$ cat src/rtl/uart_param.sv
// uart_param: parametrised synchronous UART transceiver
// tick-enable timing, 3-sample majority RX, parity/frame flags
module uart_param #(
  parameter int CLK_FREQ  = 100000000,
  parameter int BAUD      = 9600,
  parameter int DATA_BITS = 8,
  parameter int PARITY    = 0,
  parameter int STOP_BITS = 1
) (
  input  logic                 sysclk,
  input  logic                 rst,
  input  logic                 uart_rxd,
  output logic                 uart_txd,
  input  logic [DATA_BITS-1:0] tx_data,
  input  logic                 tx_en,
  output logic                 tx_status,
  output logic [DATA_BITS-1:0] rx_data,
  output logic                 rx_status,
  output logic                 rx_frame_err,
  output logic                 rx_parity_err
);
  localparam int DIV16    = CLK_FREQ / (BAUD * 16);
  localparam int BIT_CYC  = 16 * DIV16;
  localparam int STOP_CYC = STOP_BITS * BIT_CYC;
  localparam int TW = (DIV16 > 1) ? $clog2(DIV16) : 1;
  localparam int CW = $clog2(STOP_CYC + 1);
  localparam int IW = $clog2(DATA_BITS);

  typedef enum logic [2:0] {
    T_IDLE, T_START, T_DATA, T_PAR, T_STOP
  } tx_st_t;

  typedef enum logic [2:0] {
    R_IDLE, R_START, R_DATA, R_PAR, R_STOP, R_WAIT
  } rx_st_t;

  logic          rx_m, rx_s;
  logic [TW-1:0] tick_cnt;
  logic          tick;

  tx_st_t               tx_st, tx_st_n;
  logic [CW-1:0]        tx_cyc, tx_cyc_n;
  logic [IW-1:0]        tx_idx, tx_idx_n;
  logic [DATA_BITS-1:0] tx_buf, tx_buf_n;
  logic                 tx_q, tx_q_n;
  logic                 tx_par, bit_end;

  rx_st_t               rx_st, rx_st_n;
  logic [3:0]           scnt, scnt_n;
  logic [1:0]           smp, smp_n;
  logic [IW-1:0]        ridx, ridx_n;
  logic [DATA_BITS-1:0] rsh, rsh_n;
  logic                 rpar, rpar_n;
  logic [DATA_BITS-1:0] rdat_n;
  logic                 rfe_n, rpe_n, rstat_n;
  logic                 maj, exp_par;

  // two-flop synchroniser, idles high like the line
  always_ff @(posedge sysclk or negedge rst) begin
    if (!rst) begin
      rx_m <= 1'b1;
      rx_s <= 1'b1;
    end else begin
      rx_m <= uart_rxd;
      rx_s <= rx_m;
    end
  end

  assign tick = (tick_cnt == TW'(DIV16 - 1));

  // free-running 16x oversample tick divider
  always_ff @(posedge sysclk or negedge rst) begin
    if (!rst)      tick_cnt <= '0;
    else if (tick) tick_cnt <= '0;
    else           tick_cnt <= tick_cnt + 1'b1;
  end

  assign tx_par  = (PARITY == 1) ? ~^tx_buf : ^tx_buf;
  assign bit_end = (tx_cyc == CW'(BIT_CYC - 1));

  // TX state register; line level is registered too
  always_ff @(posedge sysclk or negedge rst) begin
    if (!rst) begin
      tx_st  <= T_IDLE;
      tx_cyc <= '0;
      tx_idx <= '0;
      tx_buf <= '0;
      tx_q   <= 1'b1;
    end else begin
      tx_st  <= tx_st_n;
      tx_cyc <= tx_cyc_n;
      tx_idx <= tx_idx_n;
      tx_buf <= tx_buf_n;
      tx_q   <= tx_q_n;
    end
  end

  // TX next state: bit length counted in sysclk cycles
  always_comb begin
    tx_st_n  = tx_st;
    tx_cyc_n = tx_cyc + 1'b1;
    tx_idx_n = tx_idx;
    tx_buf_n = tx_buf;
    unique case (tx_st)
      T_IDLE: begin
        tx_cyc_n = '0;
        if (tx_en) begin
          tx_st_n  = T_START;
          tx_buf_n = tx_data;
          tx_idx_n = '0;
        end
      end
      T_START: begin
        if (bit_end) begin
          tx_st_n  = T_DATA;
          tx_cyc_n = '0;
        end
      end
      T_DATA: begin
        if (bit_end) begin
          tx_cyc_n = '0;
          if (tx_idx == IW'(DATA_BITS - 1))
            tx_st_n = (PARITY != 0) ? T_PAR : T_STOP;
          else
            tx_idx_n = tx_idx + 1'b1;
        end
      end
      T_PAR: begin
        if (bit_end) begin
          tx_st_n  = T_STOP;
          tx_cyc_n = '0;
        end
      end
      T_STOP: begin
        if (tx_cyc == CW'(STOP_CYC - 1)) begin
          tx_st_n  = T_IDLE;
          tx_cyc_n = '0;
        end
      end
      default: tx_st_n = T_IDLE;
    endcase
  end

  // line level for the upcoming state
  always_comb begin
    tx_q_n = 1'b1;
    unique case (tx_st_n)
      T_START: tx_q_n = 1'b0;
      T_DATA:  tx_q_n = tx_buf_n[tx_idx_n];
      T_PAR:   tx_q_n = tx_par;
      default: tx_q_n = 1'b1;
    endcase
  end

  assign uart_txd  = tx_q;
  assign tx_status = (tx_st == T_IDLE);

  assign maj = (smp[1] & smp[0]) | (smp[1] & rx_s) | (smp[0] & rx_s);
  assign exp_par = (PARITY == 1) ? ~^rsh : ^rsh;

  // RX state register and result outputs
  always_ff @(posedge sysclk or negedge rst) begin
    if (!rst) begin
      rx_st         <= R_IDLE;
      scnt          <= '0;
      smp           <= 2'b11;
      ridx          <= '0;
      rsh           <= '0;
      rpar          <= 1'b0;
      rx_data       <= '0;
      rx_frame_err  <= 1'b0;
      rx_parity_err <= 1'b0;
      rx_status     <= 1'b0;
    end else begin
      rx_st         <= rx_st_n;
      scnt          <= scnt_n;
      smp           <= smp_n;
      ridx          <= ridx_n;
      rsh           <= rsh_n;
      rpar          <= rpar_n;
      rx_data       <= rdat_n;
      rx_frame_err  <= rfe_n;
      rx_parity_err <= rpe_n;
      rx_status     <= rstat_n;
    end
  end

  // RX next state: vote on samples 7/8/9, decide at 9, advance at 15
  always_comb begin
    rx_st_n = rx_st;
    scnt_n  = scnt;
    smp_n   = smp;
    ridx_n  = ridx;
    rsh_n   = rsh;
    rpar_n  = rpar;
    rdat_n  = rx_data;
    rfe_n   = rx_frame_err;
    rpe_n   = rx_parity_err;
    rstat_n = 1'b0;
    if (tick) begin
      scnt_n = scnt + 1'b1;
      if (scnt == 4'd7) smp_n[1] = rx_s;
      if (scnt == 4'd8) smp_n[0] = rx_s;
      unique case (rx_st)
        R_IDLE: begin
          scnt_n = '0;
          if (!rx_s) rx_st_n = R_START;
        end
        R_START: begin
          if (scnt == 4'd9 && maj) begin
            rx_st_n = R_IDLE;
          end else if (scnt == 4'd15) begin
            rx_st_n = R_DATA;
            ridx_n  = '0;
          end
        end
        R_DATA: begin
          if (scnt == 4'd9) rsh_n = {maj, rsh[DATA_BITS-1:1]};
          if (scnt == 4'd15) begin
            if (ridx == IW'(DATA_BITS - 1))
              rx_st_n = (PARITY != 0) ? R_PAR : R_STOP;
            else
              ridx_n = ridx + 1'b1;
          end
        end
        R_PAR: begin
          if (scnt == 4'd9)  rpar_n  = maj;
          if (scnt == 4'd15) rx_st_n = R_STOP;
        end
        R_STOP: begin
          if (scnt == 4'd9) begin
            rdat_n  = rsh;
            rfe_n   = ~maj;
            rpe_n   = (PARITY != 0) && (rpar != exp_par);
            rstat_n = 1'b1;
            rx_st_n = maj ? R_IDLE : R_WAIT;
          end
        end
        R_WAIT: begin
          scnt_n = '0;
          if (rx_s) rx_st_n = R_IDLE;
        end
        default: rx_st_n = R_IDLE;
      endcase
    end
  end
endmodule
$ cat config.mk
export PLATFORM = asap7
export DESIGN_NAME = uart_param
export DESIGN_NICKNAME = d
export VERILOG_FILES = /design/src/rtl/uart_param.sv
export SDC_FILE = /design/constraint.sdc
export NUM_CORES = 1
export LEC_CHECK = 0
export ABC_CLOCK_PERIOD_IN_PS = 260
export CAP_MARGIN = 20
export CORE_MARGIN = 1
export CORE_UTILIZATION = 45
export CORNER = BC
export DETAILED_ROUTE_END_ITERATION = 10
export DONT_BUFFER_PORTS = 1
export GPL_ROUTABILITY_DRIVEN = 0
export HOLD_SLACK_MARGIN = 2.0
export SLEW_MARGIN = 20
export SYNTH_ARGS = -nofsm -noshare
export SYNTH_HDL_FRONTEND = slang
export SYNTH_SLANG_ARGS = --single-unit
$ cat constraint.sdc
# times in ps, capacitances in fF
create_clock -name sysclk -period 260 [get_ports sysclk]
set_input_delay 13 -clock sysclk [delete_from_list [all_inputs] [get_ports sysclk]]
set_output_delay 13 -clock sysclk [all_outputs]
set_load 1 [all_outputs]
# After elaboration in Yosys (flattened, before gate mapping)

Index checks and enable logic that the tools add are counted.

Register bits: 71
Bits of input ports: 12
Output and inout bits: 13

$add $sub $neg: 5
Magnitude comparators: 1
Equal/unequal tests: 30
Mux-type cells: 38
Bitwise operators: 6
Reduce and logical (&&, ||, !) cells: 13

Operators by type and width:

| kind                    | number |
|---|---|
| $mux W3                 | 22 |
| $pmux W14 S2            | 1 |
| $eq A3 B2 Y1 const B    | 6 |
| $ne A2 B2 Y1 const B    | 9 |
| $pmux W3 S6             | 1 |
| $mux W8                 | 2 |
| $eq A3 B3 Y1 const B    | 5 |
| $pmux W3 S5             | 1 |
| $add A14 B1 Y14 const B | 1 |
| $eq A14 B14 Y1 const B  | 1 |
| $mux W14                | 1 |
| $eq A4 B4 Y1 const B    | 3 |
| $pmux W3 S2             | 2 |
| $add A10 B1 Y10 const B | 1 |
| $eq A10 B10 Y1 const B  | 1 |
| $mux W10                | 1 |
| $eq A3 B1 Y1 const B    | 3 |
| $reduce_and A8 Y1       | 1 |
| $reduce_xor A8 Y1       | 1 |
| $add A3 B1 Y3 const B   | 2 |
| $logic_not A3 Y1        | 2 |
| $reduce_and A3 Y1       | 2 |
| $reduce_and A6 Y1       | 1 |
| $add A4 B1 Y4 const B   | 1 |
| other kinds (15)        | 22 |

# Depth between registers and ports, before layout

Gate-level depths: netlist (run 1).

Depth after elaboration: 7
Depth in mapped cells: 9

# Worst setup path before layout (run 1)

OpenSTA, ideal clock, no wires.

Kind: register to register
Start point: register tx_cyc[0]
End point: register tx_q (netlist: uart_txd)
Setup time: 14.7 ps
Data arrival time: 246.8 ps
Required time: 245.3 ps
Path slack: -1.5 ps
Stages on the path, launching flop included: 9
Period minus slack after synthesis: 261.5 ps
Cells stage by stage: DFFASRHQNx1 OR4x2 OR5x1 BUFx3 OR4x1 AOI221x1 OR2x2 OA22x2 AO31x2

Word-level cells in the longest chain between the ends: 6
Elaborated cells between the ends (all ways): 14
Classes of those cells: eq/ne (4); mux (10)

RTL lines:

| element                       | line | text |
|---|---|---|
| start: declaration            | 42   | `logic [CW-1:0] tx_cyc, tx_cyc_n;` |
| start signal: assignment      | 91   | `tx_cyc <= tx_cyc_n;` |
| $eq A14 B14 Y1                | 79   | `assign bit_end = (tx_cyc == CW'(BIT_CYC - 1));` |
| $mux W3                       | 120  | `if (bit_end) begin` |
| $pmux W3 S2                   | 104  | `unique case (tx_st)` |
| via tx_idx_n[1]               | 43   | `logic [IW-1:0] tx_idx, tx_idx_n;` |
| $bmux W1 S3                   | 149  | `T_DATA: tx_q_n = tx_buf_n[tx_idx_n];` |
| $mux W1 (not written as such) | 149  |  |
| $pmux W1 S3                   | 147  | `unique case (tx_st_n)` |
| via tx_q_n                    | 45   | `logic tx_q, tx_q_n;` |
| end signal: assignment        | 94   | `tx_q <= tx_q_n;` |
| end: declaration              | 45   |  |

The timed path passes the listed nets, and every way through them passes these cells. The select of a mux whose other input is x is not followed.
A chain may end at the register's enable or synchronous reset.

# Final worst setup path (run 1)

Start point: register tx_cyc[1]
End point: register tx_cyc[13]

Word-level cells in the longest chain between the ends: 3
Elaborated cells between the ends (all ways): 4
Classes of those cells: add/sub (1); eq/ne (1); mux (2)

RTL lines:

| element                                           | line |
|---|---|
| $add A14 B1 Y14 or $eq A14 B14 Y1 (tied branches) | 101, 79, 135 |
| $mux W14                                          | - |
| $pmux W14 S2 *                                    | 104 |
| via tx_cyc_n[13]                                  | 42 |

Mark *: on every way through the listed nets, which the timed path passes. The rest lies on a longest branch.

==> run metrics, run 1 <==
TritonRoute pass-1 iters 2; WP buf/inv 0; worst stage delay on the critical path 45 ps; prevailing post-synth register cell DFFASRHQNx1; num rows 40; Slew headroom 76.50%; period utilisation layout 97.27%; non-filler cells, final 569; critical path class reg2reg; Final Max Tran Viols 0; status complete, no violations; Total Routing Usage GR 6.704%; Crit-path slowest cell DFFASRHQNx1; DP HPWL 603.8 µm; FF+latch count, synth 71; design area 64.46 µm²; Synth top area share 50.12%; die footprint 167.0 µm²; post-DR vias/cell 6.155; Worst-Margin Slew 75.19 ps; top-count cell post-synth DFFASRHQNx1; Post-DP Area 59.37 µm²; area share of fa/ha/maj cells after synthesis 0.4887%; Leak 32.75 nW; xor and xnor area share after synthesis 4.779%; clk buf depth 2; io pins 25; core area 117.2 µm²; Sink Count 71; Max Cap Viol 0; placed insts 515; worst-skew pair later-pin latency 47 ps; first-pass GRT wire length 1455 µm; Setup Buffers After CTS 0; DR WL/cell 1.513 µm; Top Metal Used M5; wire length on M3 442 µm; most frequent CP cell OR3x1; Clock Skew 3.147 ps; Worst setup SP type register; Synth Warn # 1; GRT Residual Overflow 0; Top delay family on crit path simple AND/OR/NAND/NOR gates; Antenna diodes 0; Synth Area per Inst 0.1479 µm²; CP endpoint tx_cyc[13]; Die Ht 12.92 µm; synth unique cells 35; CTS clock-pin slew for the worst setup and hold paths 18 ps; CTS tree done; vias in the first global route 3,316; die span in x 12.92 µm; Simple-Gate Fraction of Synth Area 24.06%; Seq/Total Area, Yosys 50.12%; Critical Path Source tx_cyc[1]; Peak Freq 3954 MHz; Final #Nets 496; root buffer cell BUFx4; Mapped Cells 363; Crit Reg-Reg Endpoint tx_cyc[13]; setup slack, reg-to-reg 7 ps; routed wire length 861 µm; DRC viols 0; power per cell area 14,300 nW/µm²; Starting DRT DRC Count 72; top cell types by occurrence after synthesis 71 x DFFASRHQNx1, 52 x INVx1, 32 x NAND2x1; post-cts resize count 0; RSZ-0062 raised after global routing false; CP Data Required Time 293 ps; worst-path cell chain OR4x2 > OR4x2 > OR3x1 > OR3x1 > OR3x1 > XNOR2x2 > AND2x2; r2r startpoint tx_cyc[1]; Fin. Hold Viols 0; area leader, netlist DFFASRHQNx1; Peak VDD IR 12.36 mV; M2 Routed Length 347 µm; Sum Neg Setup Slack 0 ps; area grow syn2layout 20.04%; critical path endpoint category register; share of layout cells above drive strength 1 32.72%; starting density of the core 45.81%; Synth area leaders DFFASRHQNx1 50%, NAND2x1 5.2%, OA21x2 5.1%; Critical Path Stages 7; DR WL M4 46 µm; H-tree Lvls 3; ANT nets after route 0; largest net degree at the start of global routing 72; Port Buffer Count 0; asr flop ratio synth 100.0%; post-synthesis cell area 53.70 µm²; Final Critical Period 252.9 ps; Critical Path AT 286 ps; Compound-Gate Fraction of Synth Area 14.39%; Hold Crit Class in2reg; total CTS buffers 9; Worst R2R Path Depth 7; crit path max fanout 7; vias 3,502; final-report setup violation count 0; largest family of logic cells by synthesized area simple AND/OR/NAND/NOR gates
[registers in the layout, indices dropped and copies added, names as in the netlist]
name,flops
ridx,3
rsh,8
rx_data,8
rx_frame_err,1
rx_m,1
rx_s,1
rx_st,3
rx_status,1
scnt,4
smp,2
tick_cnt,10
tx_buf,8
tx_cyc,14
tx_idx,3
tx_st,3
uart_txd,1
[placed cells by master, fill, tap and decap left out, drive strengths merged, types with 8 or more instances in the layout]
cell type,synthesis,routed
OR3,20,20
BUF,12,64
DFFASRHQN,71,71
AO21,10,10
AND3,29,29
OA21,27,27
OR2,16,16
INV,52,56
OAI21,8,8
NAND2,32,32
TIEHI,1,71
OR4,8,8
XNOR2,9,9
AND2,18,18
[per-stage QoR]
| stage | hold WS, ps | power (mW) | worst slack [ps] | utilization, % |
|---|---|---|---|---|
| 2_1_floorplan | -12.79 | 0.5622 | 0.1180 | - |
| 3_3_place_gp | -0.4892 | 0.5903 | 14.59 | 50.65 |
| 3_5_place_dp | -2.467 | 0.5923 | 11.37 | 50.65 |
| 4_1_cts | 2.852 | 0.9236 | 8.083 | 54.13 |
| 5_1_grt | 2.142 | 0.9556 | 2.274 | 54.99 |
| 6_report | 3.535 | 0.9216 | 7.102 | 54.99 |
[power breakdown]
group | internal, mW | total [mW] | switching [mW]
registers | 0.312 | 0.339 | 0.0273
logic | 0.176 | 0.282 | 0.105
clock network | 0.151 | 0.301 | 0.150
[logic make-up after synthesis]
kind of cell / count (synthesis)
buf+inv: 64
simple gates: 142
compound gates: 66
other cells: 2
fa+ha+maj: 2
flops: 71
xor+xnor: 16
[cell type report]
cell class / count / area (µm²)
fill: 618 / 52.77
multi-input combinational: 226 / 23.47
inverter: 52 / 2.274
tie: 72 / 3.149
timing repair buffer: 52 / 4.491
sequential: 71 / 26.91
clock buffer: 12 / 1.502
clock inverter: 4 / 0.3208
tap: 80 / 2.333
[what timing repair did]
| action | in CTS | in global routing |
|---|---|---|
| endpoints found under the setup margin | 0 | 0 |
| hold buffers | 31 | 5 |
| hold endpoints to repair | 82 | 21 |
[worst min path at each step]
stage | start | to | slack, ps | cells past startpoint
floorplan | rst | rx_m | -13 | 0
global placement | rst | tx_buf[2] | -0.5 | 0
detailed placement | rst | tx_buf[2] | -2 | 0
CTS | tx_data[2] | tx_buf[2] | 3 | 4
global route | tx_en | tx_st[0] | 2 | 3
finish | tx_en | tx_st[0] | 4 | 3
[worst min-delay path: stages]
cell    delay (ps)
BUFx2           10
AND4x1          22
AO21x1          18
[routing by layer]
metal  track usage (%)  up-vias
M1                   -     1378
M2               14.59     1953
M3               13.99      135
M4               1.948       36
M5               2.311        0
M6                   0        0
M7                   0        -
Note: power is estimated with default switching activity, not from simulation.
==> inputs of run 2 (changes only) <==
--- a/config.mk
+++ b/config.mk
@@ -5,7 +5,7 @@
 export SDC_FILE = /design/constraint.sdc
 export NUM_CORES = 1
 export LEC_CHECK = 0
-export ABC_CLOCK_PERIOD_IN_PS = 260
+export ABC_CLOCK_PERIOD_IN_PS = 270
 export CAP_MARGIN = 20
 export CORE_MARGIN = 1
 export CORE_UTILIZATION = 45
@@ -13,8 +13,8 @@
 export DETAILED_ROUTE_END_ITERATION = 10
 export DONT_BUFFER_PORTS = 1
 export GPL_ROUTABILITY_DRIVEN = 0
+export GPL_TIMING_DRIVEN = 0
 export HOLD_SLACK_MARGIN = 2.0
-export SLEW_MARGIN = 20
 export SYNTH_ARGS = -nofsm -noshare
 export SYNTH_HDL_FRONTEND = slang
 export SYNTH_SLANG_ARGS = --single-unit
==> constraint.sdc (replaced) <==
# times in ps, capacitances in fF
create_clock -name sysclk -period 270 [get_ports sysclk]
set_input_delay 13.5 -clock sysclk [delete_from_list [all_inputs] [get_ports sysclk]]
set_output_delay 13.5 -clock sysclk [all_outputs]
set_load 1 [all_outputs]
==> run 2 against run 1 <==
- sequential cell count unchanged
- worst hold slack better by 1.5 ps
- clock skew decreased by 0.42 ps
- count of clock-buffer cells in the layout is 2 higher
- non-clock buffer count grew 2
- worst setup slack gained 1.9 ps
- register-to-register slack better by 2 ps
- total power shrank 5.2%
- critical path type unchanged
- critical endpoint unchanged
- largest power group unchanged
- highest routed layer unchanged
==> run metrics, run 2 (synthesized netlist as in run 1, its figures left out) <==
status complete, no violations; routed wire length 857 µm; Fin Hold WS 5.029 ps; combinational share of power 31.2%; Final #Nets 498; most frequent CP cell OR3x1; share of layout cells above drive strength 1 32.92%; area grow syn2layout 19.90%; Slew headroom 81.69%; first-pass GRT wire length 1461 µm; Peak Freq 3832 MHz; total CTS buffers 9; period utilisation layout 96.66%; Die Ht 12.92 µm; Worst setup SP type register; clock share of power 31.3%; Peak VDD IR 11.98 mV; num rows 40; DRC viols 0; crit path max fanout 7; worst-skew pair later-pin latency 46 ps; Total Routing Usage GR 6.641%; die span in x 12.92 µm; Port Buffer Count 0; vias in the first global route 3,316; Sink Count 71; CP Data Required Time 303 ps; placed insts 513; worst-path cell chain OR4x2 > OR4x2 > OR3x1 > OR3x1 > OR3x1 > XNOR2x2 > AND2x2; Final Power 0.8733 mW; Worst-Margin Slew 58.59 ps; Antenna diodes 0; net switching power 0.2545 mW; Critical Path Source tx_cyc[1]; root buffer cell BUFx4; setup slack, reg-to-reg 9 ps; Leak 32.45 nW; WP buf/inv 0; Internal 0.6188 mW; grt peak-use layer M2; power per cell area 13,560 nW/µm²; M4 track demand over resource 2.044%; Fin. Hold Viols 0; RSZ-0062 raised after global routing false; Starting DRT DRC Count 86; TritonRoute pass-1 iters 3; non-filler cells, final 569; Worst R2R Path Depth 7; Critical Path Stages 7; Critical Path AT 294 ps; H-tree Lvls 3; Final Critical Period 261.0 ps; largest net degree at the start of global routing 72; DP HPWL 591.2 µm; DR WL/cell 1.506 µm; M2 Use GR 14.44%; Sw Ratio 29.14%; Crit Reg-Reg Endpoint tx_cyc[13]; r2r startpoint tx_cyc[1]; CTS tree done; sequential share of power 37.5%; Sum Neg Setup Slack 0 ps; Hold Crit Start tx_en; starting density of the core 45.81%; final-report setup violation count 0; critical path class reg2reg; commonest non-fill, non-tap cells in the layout 71 x DFFASRHQNx1, 71 x TIEHIx1, 51 x INVx1; Setup WS post-layout 9.027 ps; clk buf depth 2; die footprint 167.0 µm²; CP endpoint tx_cyc[13]; core area 117.2 µm²; worst stage delay on the critical path 44 ps; Top delay family on crit path simple AND/OR/NAND/NOR gates; Setup WS pre-CTS -3.900 ps; Crit-path slowest cell DFFASRHQNx1; vias 3,475; post-DR vias/cell 6.107; GRT Residual Overflow 0; Final Max Tran Viols 0; CTS clock-pin slew for the worst setup and hold paths 16 ps; Biggest register tx_cyc; Global Route M3 Usage 13.92%; max FFs per register 14; critical path endpoint category register; ANT nets after route 0; biggest registers after layout tx_cyc: 14 flops, tick_cnt: 10 flops; Max Cap Viol 0; io pins 25; Hold Crit Class in2reg; Clock Skew 2.727 ps
==> run 2: cell types whose count changed in the layout (fill, tap and decap cells not counted) <==
cell,delta
BUFx2,+10
BUFx3,-7
INVx3,-2
INVx4,-2
BUFx4f,+1
INVx1,-1
INVx2,+1
==> run 2: layout make-up <==
type                    count  area (µm²)
fillers                   621       52.84
flip-flops and latches     71       26.91
multi-input cells         226       23.47
repair buffers             42       3.630
tie cells                  72       3.149
well taps                  80       2.333
inverters                  52       2.289
clock buffers              14       1.648
plain buffers              12      0.9477
==> run 2: worst min-delay path, stage by stage <==
cell and delay [ps]:
BUFx2 11, NAND2x1 8, OA21x2 18, BUFx2 13
==> run 2: worst min-delay path by stage <==
| stage | end | slack (ps) | depth (start not counted) |
|---|---|---|---|
| after floorplan | rx_m | -12 | 0 |
| after global placement | tx_buf[2] | 0.2 | 0 |
| after detailed placement | tx_buf[2] | -2 | 0 |
| after CTS | tx_buf[1] | 4 | 4 |
| after global routing | tx_buf[4] | 4 | 4 |
| final | tx_buf[1] | 5 | 4 |
==> run 2: per-stage QoR <==
step	cell area, µm²	utilization (%)
final	64.39	54.93
after global routing	64.39	54.93
after CTS	63.26	53.97
after detailed placement	59.09	50.41
after global placement	59.09	50.41
after floorplan	56.76	-
==> run 2: repair_timing <==
action / in CTS / in global routing
setup buffers: 3 / 2
hold buffers: 31 / 4
setup endpoints to repair: 2 / 8
resized for setup: 0 / 1
endpoints found under the hold margin: 81 / 17
==> run 2: routing by layer <==
metal,share of wire [%],wire length [µm]
M5,2.9,25
M7,0,0
M6,0,0
M4,5.0,43
M3,52,447
M2,40,341
==> run 2: power groups by stage <==
stage	Combinational (mW)	Clock (mW)	Sequential [mW]
floorplan	0.205	0	0.337
global placement	0.215	0	0.340
detailed placement	0.217	0	0.341
CTS	0.266	0.279	0.328
global route	0.286	0.291	0.330
finish	0.273	0.273	0.328
==> inputs of run 3 (changes only) <==
--- a/config.mk
+++ b/config.mk
@@ -7,6 +7,7 @@
 export LEC_CHECK = 0
 export ABC_CLOCK_PERIOD_IN_PS = 270
 export CAP_MARGIN = 20
+export CORE_ASPECT_RATIO = 0.6
 export CORE_MARGIN = 1
 export CORE_UTILIZATION = 45
 export CORNER = BC
==> run 3 against run 2 <==
- count of clock-buffer cells in the layout shrank 1
- sequential power is essentially flat
- combinational power hardly changed
- sequential share of layout area increased by 0.26 points
- global-route usage hardly changed
- non-clock buffer count unchanged
- sequential cell count did not move
- critical path type unchanged
- critical endpoint unchanged
- highest routed layer unchanged
==> run metrics, run 3 (synthesized netlist as in run 1, its figures left out) <==
io pins 25; vias 3,649; worst-path cell chain OR4x2 > OR4x2 > OR3x1 > OR3x1 > OR3x1 > XNOR2x2 > AND2x2; DRC viols 0; TritonRoute pass-1 iters 2; Hold Crit Class in2reg; routed wire length 892 µm; Slew headroom 84.34%; final-report setup violation count 0; post-DR vias/cell 6.611; placed insts 495; Peak VDD IR 3.147 mV; Worst-Margin Slew 50.10 ps; worst stage delay on the critical path 46 ps; Final #Nets 498; Sink Count 71; Biggest register tx_cyc; layout filler cell count 632; clk buf depth 2; H-tree Lvls 3; DP HPWL 603.8 µm; largest net degree at the start of global routing 72; num rows 31; critical path endpoint category register; Worst setup SP type register; first-pass GRT wire length 1469 µm; biggest registers after layout tx_cyc: 14 flops, tick_cnt: 10 flops; Hold Crit Start tx_data[1]; ANT nets after route 0; Total Routing Usage GR 6.666%; CTS clock-pin slew for the worst setup and hold paths 16 ps; period utilisation layout 97.19%; status complete, no violations; Die Ht 10.46 µm; Max Cap Viol 0; CP Data Required Time 303 ps; Final Power 0.8903 mW; GRT Residual Overflow 0; Starting DRT DRC Count 72; Port Buffer Count 0; commonest non-fill, non-tap cells in the layout 71 x DFFASRHQNx1, 71 x TIEHIx1, 51 x INVx1; Critical Path Source tx_cyc[3]; Crit-path slowest cell DFFASRHQNx1; die span in x 16.10 µm; Post-DP Area 58.57 µm²; vias in the first global route 3,117; root buffer cell BUFx4; Leak 32.58 nW; Peak Freq 3811 MHz; share of layout cells above drive strength 1 33.06%; most frequent CP cell OR3x1; Clock Skew 2.818 ps; critical path class reg2reg; crit path max fanout 7; RSZ-0062 raised after global routing false; Final Max Tran Viols 0; worst-skew pair later-pin latency 46 ps; Critical Path AT 295 ps; CTS tree done; area grow syn2layout 19.17%; max FFs per register 14; Fin Hold WS 5.759 ps; Antenna diodes 0; Final Critical Period 262.4 ps; starting density of the core 45.69%; total CTS buffers 9; r2r startpoint tx_cyc[3]; DR WL/cell 1.616 µm; die footprint 168.4 µm²; Fin. Hold Viols 0; core area 117.5 µm²; non-filler cells, final 552; design area 63.99 µm²; power per cell area 13,910 nW/µm²
## run 3: cell type report
class	count	area, µm²	area share [%]
clock inverter	2	0.1458	0.2278
inverter	52	2.289	3.577
tap	62	1.808	2.825
sequential	71	26.91	42.06
tie	72	3.149	4.921
buffer	12	0.9477	1.481
clock buffer	13	1.633	2.552
multi-input combinational	226	23.47	36.68
timing repair buffer	42	3.630	5.673
## run 3: repair_timing
item | 4_1_cts | 5_1_grt
hold endpoints to repair | 81 | 17
resized for setup | 0 | 1
pin swaps | 0 | 0
hold buffers | 31 | 4
setup endpoints to repair | 2 | 9
setup buffers | 3 | 2
## run 3: path summary, 6_finish.rpt
| kind | to | slack, ps | cells past startpoint |
|---|---|---|---|
| worst max register to register | tx_cyc[13] | 8 | 7 |
| worst max-delay path | tx_cyc[13] | 8 | 7 |
| worst min register to register | rx_s | 30 | 1 |
| worst min-delay path | tx_buf[1] | 6 | 4 |
| max in group asynchronous | uart_txd | 215 | 5 |
| min in group asynchronous | tx_cyc[4] | 14 | 5 |
## run 3: power breakdown
| part | switching [mW] | internal [mW] |
|---|---|---|
| clock | 0.135 | 0.154 |
| combinational | 0.102 | 0.171 |
| sequential | 0.0271 | 0.300 |
| total | 0.264 | 0.626 |
## run 3: per-stage QoR
stage | util (%) | setup TNS (ps) | setup slack, ps
3_3_place_gp | 49.84 | -5.545 | -4.626
3_5_place_dp | 49.84 | -5.314 | -3.427
6_report | 54.45 | 0 | 7.587
5_1_grt | 54.45 | 0 | 3.417
2_1_floorplan | - | 0 | 8.510
4_1_cts | 53.50 | 0 | 1.825
## run 3: critical path, delay by kind of cell (launching register included)
kind / cells / cell delay (ps)
AND/OR/NAND/NOR: 6 / 180
flip-flops: 1 / 46
XOR/XNOR: 1 / 21
## run 3: routing by layer
layer | wire [µm] | global-route usage (%) | vias up | share of wire (%)
M1 | - | - | 1381 | -
M2 | 412 | 17.82 | 2056 | 46
M3 | 376 | 10.95 | 183 | 42
M4 | 81 | 2.400 | 29 | 9.1
M5 | 21 | 1.786 | 0 | 2.4
M6 | 0 | 0 | 0 | 0
M7 | 0 | 0 | - | 0
